<file path="config.mk">
export PLATFORM = ihp-sg13g2
export DESIGN_NAME = global_avgpool_8x8_128ch
export DESIGN_NICKNAME = d
export VERILOG_FILES = /design/src/rtl/global_avgpool_8x8_128ch.sv
export SDC_FILE = /design/constraint.sdc
export NUM_CORES = 1
export LEC_CHECK = 0
export BUFFER_PORTS_ARGS = -buffer_cell sg13g2_buf_1
export CORE_ASPECT_RATIO = 1.75
export CORE_UTILIZATION = 45
export CTS_BUF_LIST = sg13g2_buf_2
export DETAILED_ROUTE_END_ITERATION = 16
export GPL_ROUTABILITY_DRIVEN = 0
export GPL_TIMING_DRIVEN = 0
export SLEW_MARGIN = 20
export SYNTH_ARGS = -nofsm -noshare
export SYNTH_HDL_FRONTEND = slang
export SYNTH_SLANG_ARGS = --single-unit
</file>
<file path="constraint.sdc">
create_clock -name clk -period 1.6 [get_ports clk]
set_input_delay 0.24 -clock clk [delete_from_list [all_inputs] [get_ports clk]]
set_output_delay 0.24 -clock clk [all_outputs]
set_load 0.05 [all_outputs]
</file>
<file path="src/rtl/global_avgpool_8x8_128ch.sv">
// Global average pool over a 128ch x 8x8 map of 4-bit ReLU6 codes.
// Triggers the conv stage, streams its buffer, keeps one Q4.4 mean per channel.
//
// Ports:
//   clk, reset      clock; synchronous active-high reset
//   start           1-cycle run request, taken only when idle
//   image_index     image select, forwarded as up_image_index
//   busy, done      run in progress; 1-cycle completion pulse
//   up_start        1-cycle trigger to the conv stage
//   up_done         conv stage completion pulse
//   up_read_addr    registered read address, ch*PIX + pixel
//   up_read_data    data for the address issued RD_LAT cycles earlier
//   res_addr        result RAM read address
//   res_data        result RAM data, 1-cycle latency
module global_avgpool_8x8_128ch #(
  parameter int CH     = 128,
  parameter int PIX    = 64,
  parameter int DW     = 4,
  parameter int OW     = 8,
  parameter int RD_LAT = 1
) (
  input  logic                  clk,
  input  logic                  reset,
  input  logic                  start,
  input  logic [4:0]            image_index,
  output logic                  busy,
  output logic                  done,
  output logic                  up_start,
  output logic [4:0]            up_image_index,
  input  logic                  up_done,
  output logic [31:0]           up_read_addr,
  input  logic [DW-1:0]         up_read_data,
  input  logic [$clog2(CH)-1:0] res_addr,
  output logic [OW-1:0]         res_data
);

  localparam int LOG2_PIX = $clog2(PIX);
  localparam int TOT      = CH * PIX;
  localparam int AW       = $clog2(TOT);
  localparam int CW       = $clog2(CH);
  localparam int ACCW     = $clog2(PIX * 6 + 1);

  typedef enum logic [2:0] {
    IDLE,
    START_UP,
    WAIT_UP,
    READ,
    DRAIN,
    DONE
  } state_t;

  state_t          state;
  logic [AW-1:0]   cnt;
  logic [1:0]      dcnt;
  logic [AW-1:0]   pa [RD_LAT];
  logic [RD_LAT-1:0] pv;
  logic [ACCW-1:0] acc;
  logic [OW-1:0]   ram [CH];

  logic                beat_v;
  logic [AW-1:0]       beat_a;
  logic [LOG2_PIX-1:0] pix;
  logic [CW-1:0]       ch;
  logic [DW-1:0]       d;
  logic [ACCW-1:0]     sum;
  logic [ACCW:0]       rnd;
  logic [OW-1:0]       mean;

  assign up_image_index = image_index;
  assign up_read_addr   = 32'(cnt);

  // Oldest pipeline slot lines up with up_read_data.
  assign beat_v = pv[RD_LAT-1];
  assign beat_a = pa[RD_LAT-1];
  assign pix    = beat_a[LOG2_PIX-1:0];
  assign ch     = beat_a[AW-1:LOG2_PIX];

  assign d    = (up_read_data > DW'(6)) ? DW'(6) : up_read_data;
  assign sum  = acc + ACCW'(d);
  // mean*16 = sum*16/64 = sum/4, rounded half-up.
  assign rnd  = {1'b0, sum} + (ACCW + 1)'(2);
  assign mean = OW'(rnd >> 2);

  always_ff @(posedge clk) begin
    if (reset) begin
      state    <= IDLE;
      busy     <= 1'b0;
      done     <= 1'b0;
      up_start <= 1'b0;
      cnt      <= '0;
      dcnt     <= '0;
    end else begin
      up_start <= 1'b0;
      done     <= 1'b0;
      unique case (state)
        IDLE: begin
          if (start) begin
            state    <= START_UP;
            busy     <= 1'b1;
            up_start <= 1'b1;
          end
        end
        START_UP: state <= WAIT_UP;
        WAIT_UP: begin
          if (up_done) begin
            state <= READ;
            cnt   <= '0;
          end
        end
        READ: begin
          if (cnt == AW'(TOT - 1)) begin
            state <= DRAIN;
            dcnt  <= '0;
          end else begin
            cnt <= cnt + AW'(1);
          end
        end
        DRAIN: begin
          if (dcnt == 2'(RD_LAT - 1)) begin
            state <= DONE;
            done  <= 1'b1;
          end else begin
            dcnt <= dcnt + 2'd1;
          end
        end
        DONE: begin
          state <= IDLE;
          busy  <= 1'b0;
        end
        default: state <= IDLE;
      endcase
    end
  end

  // Reset clears the valid bits, cancelling reads still in flight.
  always_ff @(posedge clk) begin
    if (reset) begin
      pv <= '0;
      for (int i = 0; i < RD_LAT; i++) pa[i] <= '0;
    end else begin
      pv[0] <= (state == READ);
      pa[0] <= cnt;
      for (int i = 1; i < RD_LAT; i++) begin
        pv[i] <= pv[i-1];
        pa[i] <= pa[i-1];
      end
    end
  end

  always_ff @(posedge clk) begin
    if (reset) begin
      acc <= '0;
    end else if (beat_v) begin
      acc <= (pix == '0) ? ACCW'(d) : sum;
    end
  end

  // Contents survive reset; only a live beat writes.
  always_ff @(posedge clk) begin
    if (!reset && beat_v && pix == LOG2_PIX'(PIX - 1)) begin
      ram[ch] <= mean;
    end
  end

  always_ff @(posedge clk) begin
    if (reset) begin
      res_data <= '0;
    end else begin
      res_data <= ram[res_addr];
    end
  end

endmodule

</file>
Word-level counts from Yosys, hierarchy flattened
Memories as Yosys holds them, arrays and structs flattened. A register that Yosys moved wholly into a read port is not among the register bits.
Cells that the tools add are included.
- bits in registers: 31
- bits in latches: 0
- memory bits (writable): 1037
- bits in read-only memories: 0
- input bits: 20
- output and inout bits: 48
- word-level logic and storage cells: 70
- memories kept: 2
- memory list (name ; words ; bits a word ; rd ports ; clocked after memory_dff ; wr ports ; line ; text):
    ram ; 128 ; 8 ; 1 ; 1 ; 1 ; 58 ; logic [OW-1:0] ram [CH];
    pa ; 1 ; 13 ; 1 ; 0 ; 1 ; 55 ; logic [AW-1:0] pa [RD_LAT];
- add/sub/neg operators: 4
- multipliers: 0
- divide/modulo/power cells: 0
- magnitude comparators: 1
- equal/unequal tests: 13
- shift-type cells: 0
- mux-type cells: 24
- bitwise logic cells: 2
- reductions and logical operators: 16
- operator list (operator ; number):
    $mux W13 ; 3
    $pmux W13 S2 ; 1
    $pmux W3 S5 ; 1
    $add A13 B1 Y13 const B ; 1
    $eq A13 B13 Y1 const B ; 1
    $reduce_or A13 Y1 ; 1
    $mux W3 ; 4
    $ne A2 B2 Y1 const B ; 6
    $add A9 B2 Y10 const B ; 1
    $add A9 B4 Y9 ; 1
    $mux W1 ; 9
    $mux W9 ; 1
    $eq A3 B2 Y1 const B ; 2
    $eq A3 B3 Y1 const B ; 2
    $eq A6 B6 Y1 const B ; 1
    $logic_not A6 Y1 ; 1
    $reduce_and A3 Y1 ; 2
    $reduce_bool A2 Y1 ; 3
    $gt A4 B3 Y1 const B ; 1
    $mux W2 ; 2
    $mux W4 ; 1
    $pmux W2 S2 ; 1
    $reduce_and A4 Y1 ; 1
    $reduce_or A2 Y1 ; 2
    9 further kinds ; 11

Longest topological paths before layout
Gate-level depths: netlist of run 1.
- depth after elaboration: 5
- mapped depth: 14

Worst setup path after synthesis of run 1
Ideal clock, no wire load.
- path type: input to register
- start point: input up_read_data[0]
- end point: memory ram[104][7]
- setup time: 0.128 ns
- data arrival time: 1.601 ns
- required time: 1.472 ns
- slack: -0.129 ns
- cell stages on the path: 14
- cell sequence: buf_8 a21o_1 buf_4 mux2_1 o21ai_1 a22oi_1 buf_4 or2_1 buf_4 or4_1 buf_4 buf_8 buf_8 o21ai_1
- cells in the longest elaborated chain, start to end: 4
- RTL lines (what ; line ; text):
    from (decl) ; 32 ; input logic [DW-1:0] up_read_data,
    $gt A4 B3 Y1 ; 78 ; assign d = (up_read_data > DW'(6)) ? DW'(6) : up_read_data;
    $mux W4 (*) ; 78 ;
    $add A9 B4 Y9 (*) ; 79 ; assign sum = acc + ACCW'(d);
    $add A9 B2 Y10 (*) ; 81 ; assign rnd = {1'b0, sum} + (ACCW + 1)'(2);
    to (decl) ; 58 ;
Every way passes the cells marked *; elsewhere a longest branch is shown, timed or not.

Worst setup path after layout of run 1
- start point: register acc[0]
- end point: memory ram[67][6]
- cells in the longest elaborated chain, start to end: 2
- RTL lines (what ; line ; text):
    from (decl) ; 57 ; logic [ACCW-1:0] acc;
    from (signal assigned) ; 154 ; acc <= (pix == '0) ? ACCW'(d) : sum;
    $add A9 B4 Y9 ; 79 ;
    $add A9 B2 Y10 ; 81 ;
No other way between the ends.

==> flow_summary.json, run 1 <==
{
  "grt_pass1_wl_mm": 502.2,
  "finalCriticalPeriod_ps": 2016,
  "finish.utilization_pct": 60.87,
  "yosysWarnings": 1,
  "ys_ff_latch": 1076,
  "grt_max_degree": 17,
  "fanout_violations": 1,
  "io_pins": 68,
  "fmaxAchievable_ghz": 0.4960,
  "postSynthCellCount": 5633,
  "path_buf_inv": 11,
  "path_class": "flip-flop to flip-flop",
  "clock_path_buffers": 4,
  "synth-main-ff-cell": "dfrbpq_1",
  "cp-startpoint": "acc[0]$_SDFFE_PP0P_",
  "status": "complete, but fails checks",
  "setup_ws_ps": -416.0,
  "placementRows": 165,
  "cap_violations": 0,
  "crit_slowest_cell": "dfrbpq_2",
  "cts_buffers": 311,
  "report.final.slew_viol_count": 0,
  "viasPerCell": 7.110,
  "drc_errors": 0,
  "failed_checks": "max-fanout violations, negative setup slack",
  "cp_slowest_stage_delay_ps": 230,
  "vias": 57100,
  "end_kind": "flip-flop",
  "power_mw": 51.14,
  "ys_types": 33,
  "final_nets": 7938,
  "post-place-ws_ps": -3187,
  "reg2reg_from": "acc[0]$_SDFFE_PP0P_",
  "worst_pin_slew_ps": 826.4,
  "dp_hpwl_mm": 300.5,
  "crit_path_frequent_cell": "buf_8",
  "grt_pass1_vias": 49710,
  "crit_arrival_ps": 2740,
  "syn_area_um2": 100900,
  "cp_num_cells": 17,
  "crit_end": "ram[67][6]$_DFFE_PP_",
  "port_buffers": 34,
  "antenna_found_initial": 2,
  "wl_mm": 387.6,
  "crit_fanout": 8,
  "setup_violations": 994,
  "cts.sinks": 1076,
  "cp_cell_sequence": "buf_1 > a21oi_2 > buf_8 > a22oi_1 > mux2_1 > buf_8 > buf_4 > buf_8 > or3_1 > and4_1 > buf_8 > buf_8 > buf_16 > buf_16 > buf_16 > buf_16 > o21ai_1",
  "post-route-period-util_pct": 126.0,
  "syn2layout_area_growth_pct": 34.48,
  "chipHeight_um": 661.6,
  "die-area_um2": 260000,
  "start_util_pct": 45.26,
  "cts_tree": "built",
  "ctsHtreeMaxLevel": 6,
  "first_pass_iters": 5,
  "p_per_area_nw_per_um2": 376.7,
  "ant_nets": 0,
  "hold_viol_final": 0,
  "regToRegEndpoint": "ram[67][6]$_DFFE_PP_",
  "antenna_cells": 0,
  "cts_root_buf": "buf_2",
  "clk_latency_ps": 920,
  "min_path_type": "input pin to flip-flop",
  "worstSetupStartpointType": "flip-flop",
  "fin_setup_tns_ps": -267110,
  "tap_cells": 0,
  "rsz0062_at_grt": "yes",
  "yosysSeqAreaShare_pct": 52.22,
  "required_ps": 2320,
  "ir_worst_vdd_uv": 13240,
  "p_leak_nw": 6518,
  "die_x_um": 393.0,
  "r2r_slack_ps": -420,
  "track_usage_pct": 18.60,
  "reg2reg_depth": 17,
  "drt_iter0_markers": 7230,
  "grt-ovfl-total": 0,
  "path_clk_slew_ps": 80,
  "wl_per_cell_um": 48.26,
  "drive_above_1_share_pct": 19.37,
  "finClkSkew_ps": 76.24,
  "max_slew_margin_pct": 67.04,
  "avgSynthCellArea_um2": 17.92,
  "core_um2": 223000,
  "cp_top_family": "buffers and inverters"
}
-- layer usage --
metal	wire length, um	vias to the layer above	track usage [%]
Metal1	-	24430	-
Metal2	169200	27400	44.29
Metal3	128100	5026	22.05
Metal4	88530	247	11.22
Metal5	1740	-	0.08286
-- state kept, by name, indices dropped and copies added, names as in the netlist --
| register | count |
|---|---|
| busy | 1 |
| pa | 13 |
| res_data | 8 |
| done | 1 |
| acc | 9 |
| ram | 1024 |
| state | 3 |
| beat_v | 1 |
| up_start | 1 |
| dcnt | 2 |
| cnt | 13 |
-- through the flow --
stage / cell area [um^2] / hold slack (ps) / std cells
4_1_cts: 131400 / 0.4640 / 7949
2_1_floorplan: 109100 / 261.8 / 6726
5_1_grt: 135800 / 19.13 / 8031
6_report: 135800 / 179.6 / 8031
3_5_place_dp: 112800 / 275.4 / 7239
3_3_place_gp: 109300 / 270.2 / 6760
-- placed cells by master (no fill, tap or decap), types with 242 or more instances in the layout --
cell type	Yosys	layout
buf_1	339	548
buf_16	0	320
buf_2	265	630
dfrbpq_1	1076	1063
mux4_1	280	280
nand2_1	1170	1085
nand3_1	242	242
nor2_1	264	242
o21ai_1	1071	1071
tiehi	1	1076
-- worst register-to-register path, stage by stage (launching register included) --
cell and delay (ps):
dfrbpq_2 230, buf_1 90, a21oi_2 70, buf_8 90, a22oi_1 100, mux2_1 210, buf_8 100, buf_4 70
buf_8 70, or3_1 140, and4_1 110, buf_8 100, buf_8 100, buf_16 70, buf_16 80, buf_16 80
buf_16 80, o21ai_1 80
-- report_power, final --
part	switching [mW]	internal (mW)	total [mW]
clock	7.64	4.34	12.0
combinational	1.73	1.33	3.07
sequential	0.00565	36.1	36.1
total	9.38	41.8	51.1
-- kinds of logic (layout without fill, tap and decap cells) --
group                  count (synthesis)  after routing  share of synthesized area, %
flip-flops                          1076           1076                         52.22
buffers and inverters                745           2050                         7.109
XOR/XNOR                               4              4                       0.05752
multiplexers                         296            296                         10.86
other                                  2           1095                       0.01438
AO/OA/AOI/OAI                       1286           1286                         11.81
AND/OR/NAND/NOR                     2224           2224                         17.93
-- cell usage after synthesis, types with 2 or more instances --
cell / n / share of area [%]
nand2_1: 1170 / 8.4
buf_2: 265 / 2.4
nand3_1: 242 / 2.2
nor2b_1: 49 / 0.44
nor3_1: 83 / 0.75
buf_8: 53 / 1.2
mux4_1: 280 / 11
or4_1: 3 / 0.043
nor4_1: 25 / 0.27
a221oi_1: 12 / 0.17
nand3b_1: 4 / 0.050
and2_1: 18 / 0.16
or2_1: 7 / 0.063
mux2_1: 16 / 0.29
nor2_1: 264 / 1.9
buf_4: 64 / 0.92
xnor2_1: 4 / 0.058
a22oi_1: 85 / 0.91
and4_1: 6 / 0.086
nand4_1: 226 / 2.4
a21oi_2: 2 / 0.029
nand2b_1: 124 / 1.1
buf_1: 339 / 2.4
a21o_1: 8 / 0.10
o21ai_1: 1071 / 9.6
inv_1: 23 / 0.12
or3_1: 2 / 0.025
a21oi_1: 108 / 0.97
dfrbpq_1: 1076 / 52
-- what timing repair did --
action / 4_1_cts / 5_1_grt
pin swaps: 356 / 309
hold endpoints to repair: 31 / 4
setup buffers: 289 / 125
resized for setup: 1524 / 434
hold buffers: 14 / 3
endpoints found under the setup margin: 1047 / 1068
-- worst min-delay path by stage --
stage	startpoint	end	slack [ps]	cells past startpoint
floorplan	ram[108][7]$_DFFE_PP_	ram[108][7]$_DFFE_PP_	260	2
global placement	ram[84][5]$_DFFE_PP_	ram[84][5]$_DFFE_PP_	270	2
detailed placement	ram[12][2]$_DFFE_PP_	ram[12][2]$_DFFE_PP_	280	2
CTS	reset	state[1]$_SDFFE_PP0P_	0.5	5
global route	up_read_data[2]	acc[2]$_SDFFE_PP0P_	20	7
finish	up_read_data[2]	acc[2]$_SDFFE_PP0P_	180	7
-- area by class of cell --
| class | instances | area (um^2) |
|---|---|---|
| Buffer | 675 | 10720 |
| Clock buffer | 337 | 3057 |
| Multi-Input combinational cell | 3810 | 41740 |
| Timing Repair Buffer | 925 | 18900 |
| Tie cell | 1095 | 7947 |
| Sequential cell | 1076 | 52740 |
| Clock inverter | 89 | 509.8 |
| Inverter | 24 | 137.9 |
| Fill cell | 10930 | 87280 |
Note: power is estimated with default switching activity, not from simulation.
==> run 2: changes to the inputs <==
Settings changed: BUFFER_PORTS_ARGS -buffer_cell sg13g2_buf_1 to unset, CORE_MARGIN set to 20, DONT_BUFFER_PORTS set to 1.
==> flow_summary.json, run 2 (same netlist as run 1, synthesis figures left out) <==
{
  "status": "complete, but fails checks",
  "failed_checks": "max-fanout violations, negative setup slack",
  "drt_iter0_markers": 7081,
  "ctsHtreeMaxLevel": 6,
  "dp_hpwl_mm": 290.7,
  "max_slew_margin_pct": 70.32,
  "chipHeight_um": 666.6,
  "core_um2": 223000,
  "crit_fanout": 6,
  "final_area_um2": 132800,
  "required_ps": 2270,
  "tap_cells": 0,
  "r2r_slack_ps": -410,
  "worst_pin_slew_ps": 744.3,
  "p_per_area_nw_per_um2": 382.1,
  "min_path_type": "input pin to flip-flop",
  "report.final.slew_viol_count": 0,
  "final_cells": 8025,
  "placed_area_um2": 112600,
  "path_clk_slew_ps": 60,
  "fin_setup_tns_ps": -188710,
  "vias": 56710,
  "cap_violations": 0,
  "final_common_cell": "tiehi",
  "worstSetupStartpointType": "flip-flop",
  "end_kind": "flip-flop",
  "grt_pass1_vias": 49400,
  "die-area_um2": 265300,
  "die_x_um": 398.0,
  "largestRegisters": "ram x1024, cnt x13, pa x13",
  "final_cell_mix": "tiehi (1076), o21ai_1 (1071), nand2_1 (1062), dfrbpq_1 (1062), buf_2 (646)",
  "drive_above_1_share_pct": 19.52,
  "rsz0062_at_grt": "yes",
  "cts_root_buf": "buf_2",
  "reg2reg_depth": 15,
  "worstHoldStart": "res_addr[4]",
  "regMostFlops": "ram",
  "syn2layout_area_growth_pct": 31.55,
  "drc_errors": 0,
  "viasPerCell": 7.067,
  "hold_path_depth": 6,
  "placementRows": 165,
  "hold_viol_final": 0,
  "grt-ovfl-total": 0,
  "clock_path_buffers": 4,
  "start_util_pct": 45.26,
  "antenna_found_initial": 2,
  "post-route-period-util_pct": 125.6,
  "setup_ws_ps": -409.4,
  "grt_pass1_wl_mm": 484.7,
  "final_nets": 7918,
  "path_class": "flip-flop to flip-flop",
  "cts.sinks": 1076,
  "power_mw": 50.74,
  "fillerInstances": 11190,
  "wl_mm": 372.1,
  "cts_tree": "built",
  "port_buffers": 0,
  "fanout_violations": 1,
  "fmaxAchievable_ghz": 0.4977,
  "first_pass_iters": 7,
  "finalCriticalPeriod_ps": 2009,
  "cts_buffers": 313,
  "wl_per_cell_um": 46.37,
  "worstHoldEndpoint": "res_data[3]$_SDFF_PP0_",
  "grt_max_degree": 17,
  "reg2reg_from": "acc[1]$_SDFFE_PP0P_",
  "crit_arrival_ps": 2670,
  "ant_nets": 0,
  "ir_worst_vdd_uv": 18900,
  "largest_reg_flops": 1024,
  "dp.cells": 7205,
  "setup_violations": 976,
  "regToRegEndpoint": "ram[72][4]$_DFFE_PP_",
  "track_usage_pct": 17.37,
  "io_pins": 68,
  "hold_slack_ps": 210.5,
  "clk_latency_ps": 900,
  "finClkSkew_ps": 64.19,
  "p_leak_nw": 6603
}
run 2: worst max-delay path by stage:
| stage | startpoint | end | slack (ps) | cells after the start |
|---|---|---|---|---|
| finish | acc[1]$_SDFFE_PP0P_ | ram[72][4]$_DFFE_PP_ | -410 | 15 |
| global route | acc[1]$_SDFFE_PP0P_ | ram[22][4]$_DFFE_PP_ | -450 | 16 |
| CTS | acc[1]$_SDFFE_PP0P_ | ram[85][7]$_DFFE_PP_ | -310 | 14 |
| detailed placement | res_addr[0] | res_data[2]$_SDFF_PP0_ | -3160 | 13 |
| global placement | res_addr[1] | res_data[2]$_SDFF_PP0_ | -1670 | 9 |
| floorplan | up_read_data[0] | ram[96][7]$_DFFE_PP_ | -100 | 14 |
run 2: repair_timing:
item                                    in CTS  in global routing
pin swaps                                  168                258
endpoints found under the hold margin       36                  9
hold buffers                                17                  4
gates cloned                                 0                  0
endpoints found under the setup margin    1045               1064
gates resized for setup                   1274                552
setup buffers                              225                179
run 2: layout make-up:
class / count / area (um^2) / area share [%]
Sequential cell: 1076 / 52740 / 39.71
Multi-Input combinational cell: 3810 / 41900 / 31.55
Timing Repair Buffer: 892 / 15670 / 11.80
Buffer: 686 / 10740 / 8.084
Tie cell: 1095 / 7947 / 5.984
Clock buffer: 338 / 3066 / 2.309
Clock inverter: 103 / 584.2 / 0.4399
Inverter: 24 / 152.4 / 0.1148
Antenna cell: 1 / 5.443 / 0.004099
run 2: power by group:
| part | internal (mW) | switching (mW) | total, mW |
|---|---|---|---|
| combinational | 1.14 | 1.62 | 2.76 |
| sequential | 36.1 | 0.0305 | 36.1 |
| clock | 4.38 | 7.47 | 11.9 |
run 2: critical path: stages, from the launching register on:
cell and delay [ps]:
dfrbpq_2 230, buf_8 90, buf_16 70, inv_8 20, a221oi_1 190, a21oi_2 90
nor2_2 100, buf_8 100, buf_16 70, mux2_1 180, buf_8 100, buf_16 80
buf_16 70, buf_16 70, a21oi_2 110, nand4_1 240
run 2: per-stage QoR:
stage / util, % / setup slack, ps
after floorplan: - / -99.51
after global placement: 48.91 / -1669
after detailed placement: 50.47 / -3163
after CTS: 56.93 / -309.2
after global routing: 59.54 / -452.3
final: 59.54 / -409.4
run 2: layer usage:
layer	vias to the layer above	track usage (%)	wire length, um	share of wire, %
Metal5	-	0.1084	2222	0.60
Metal4	232	9.248	80710	22
Metal3	4985	20.81	123900	33
Metal2	27100	42.49	165300	44
Metal1	24400	-	-	-
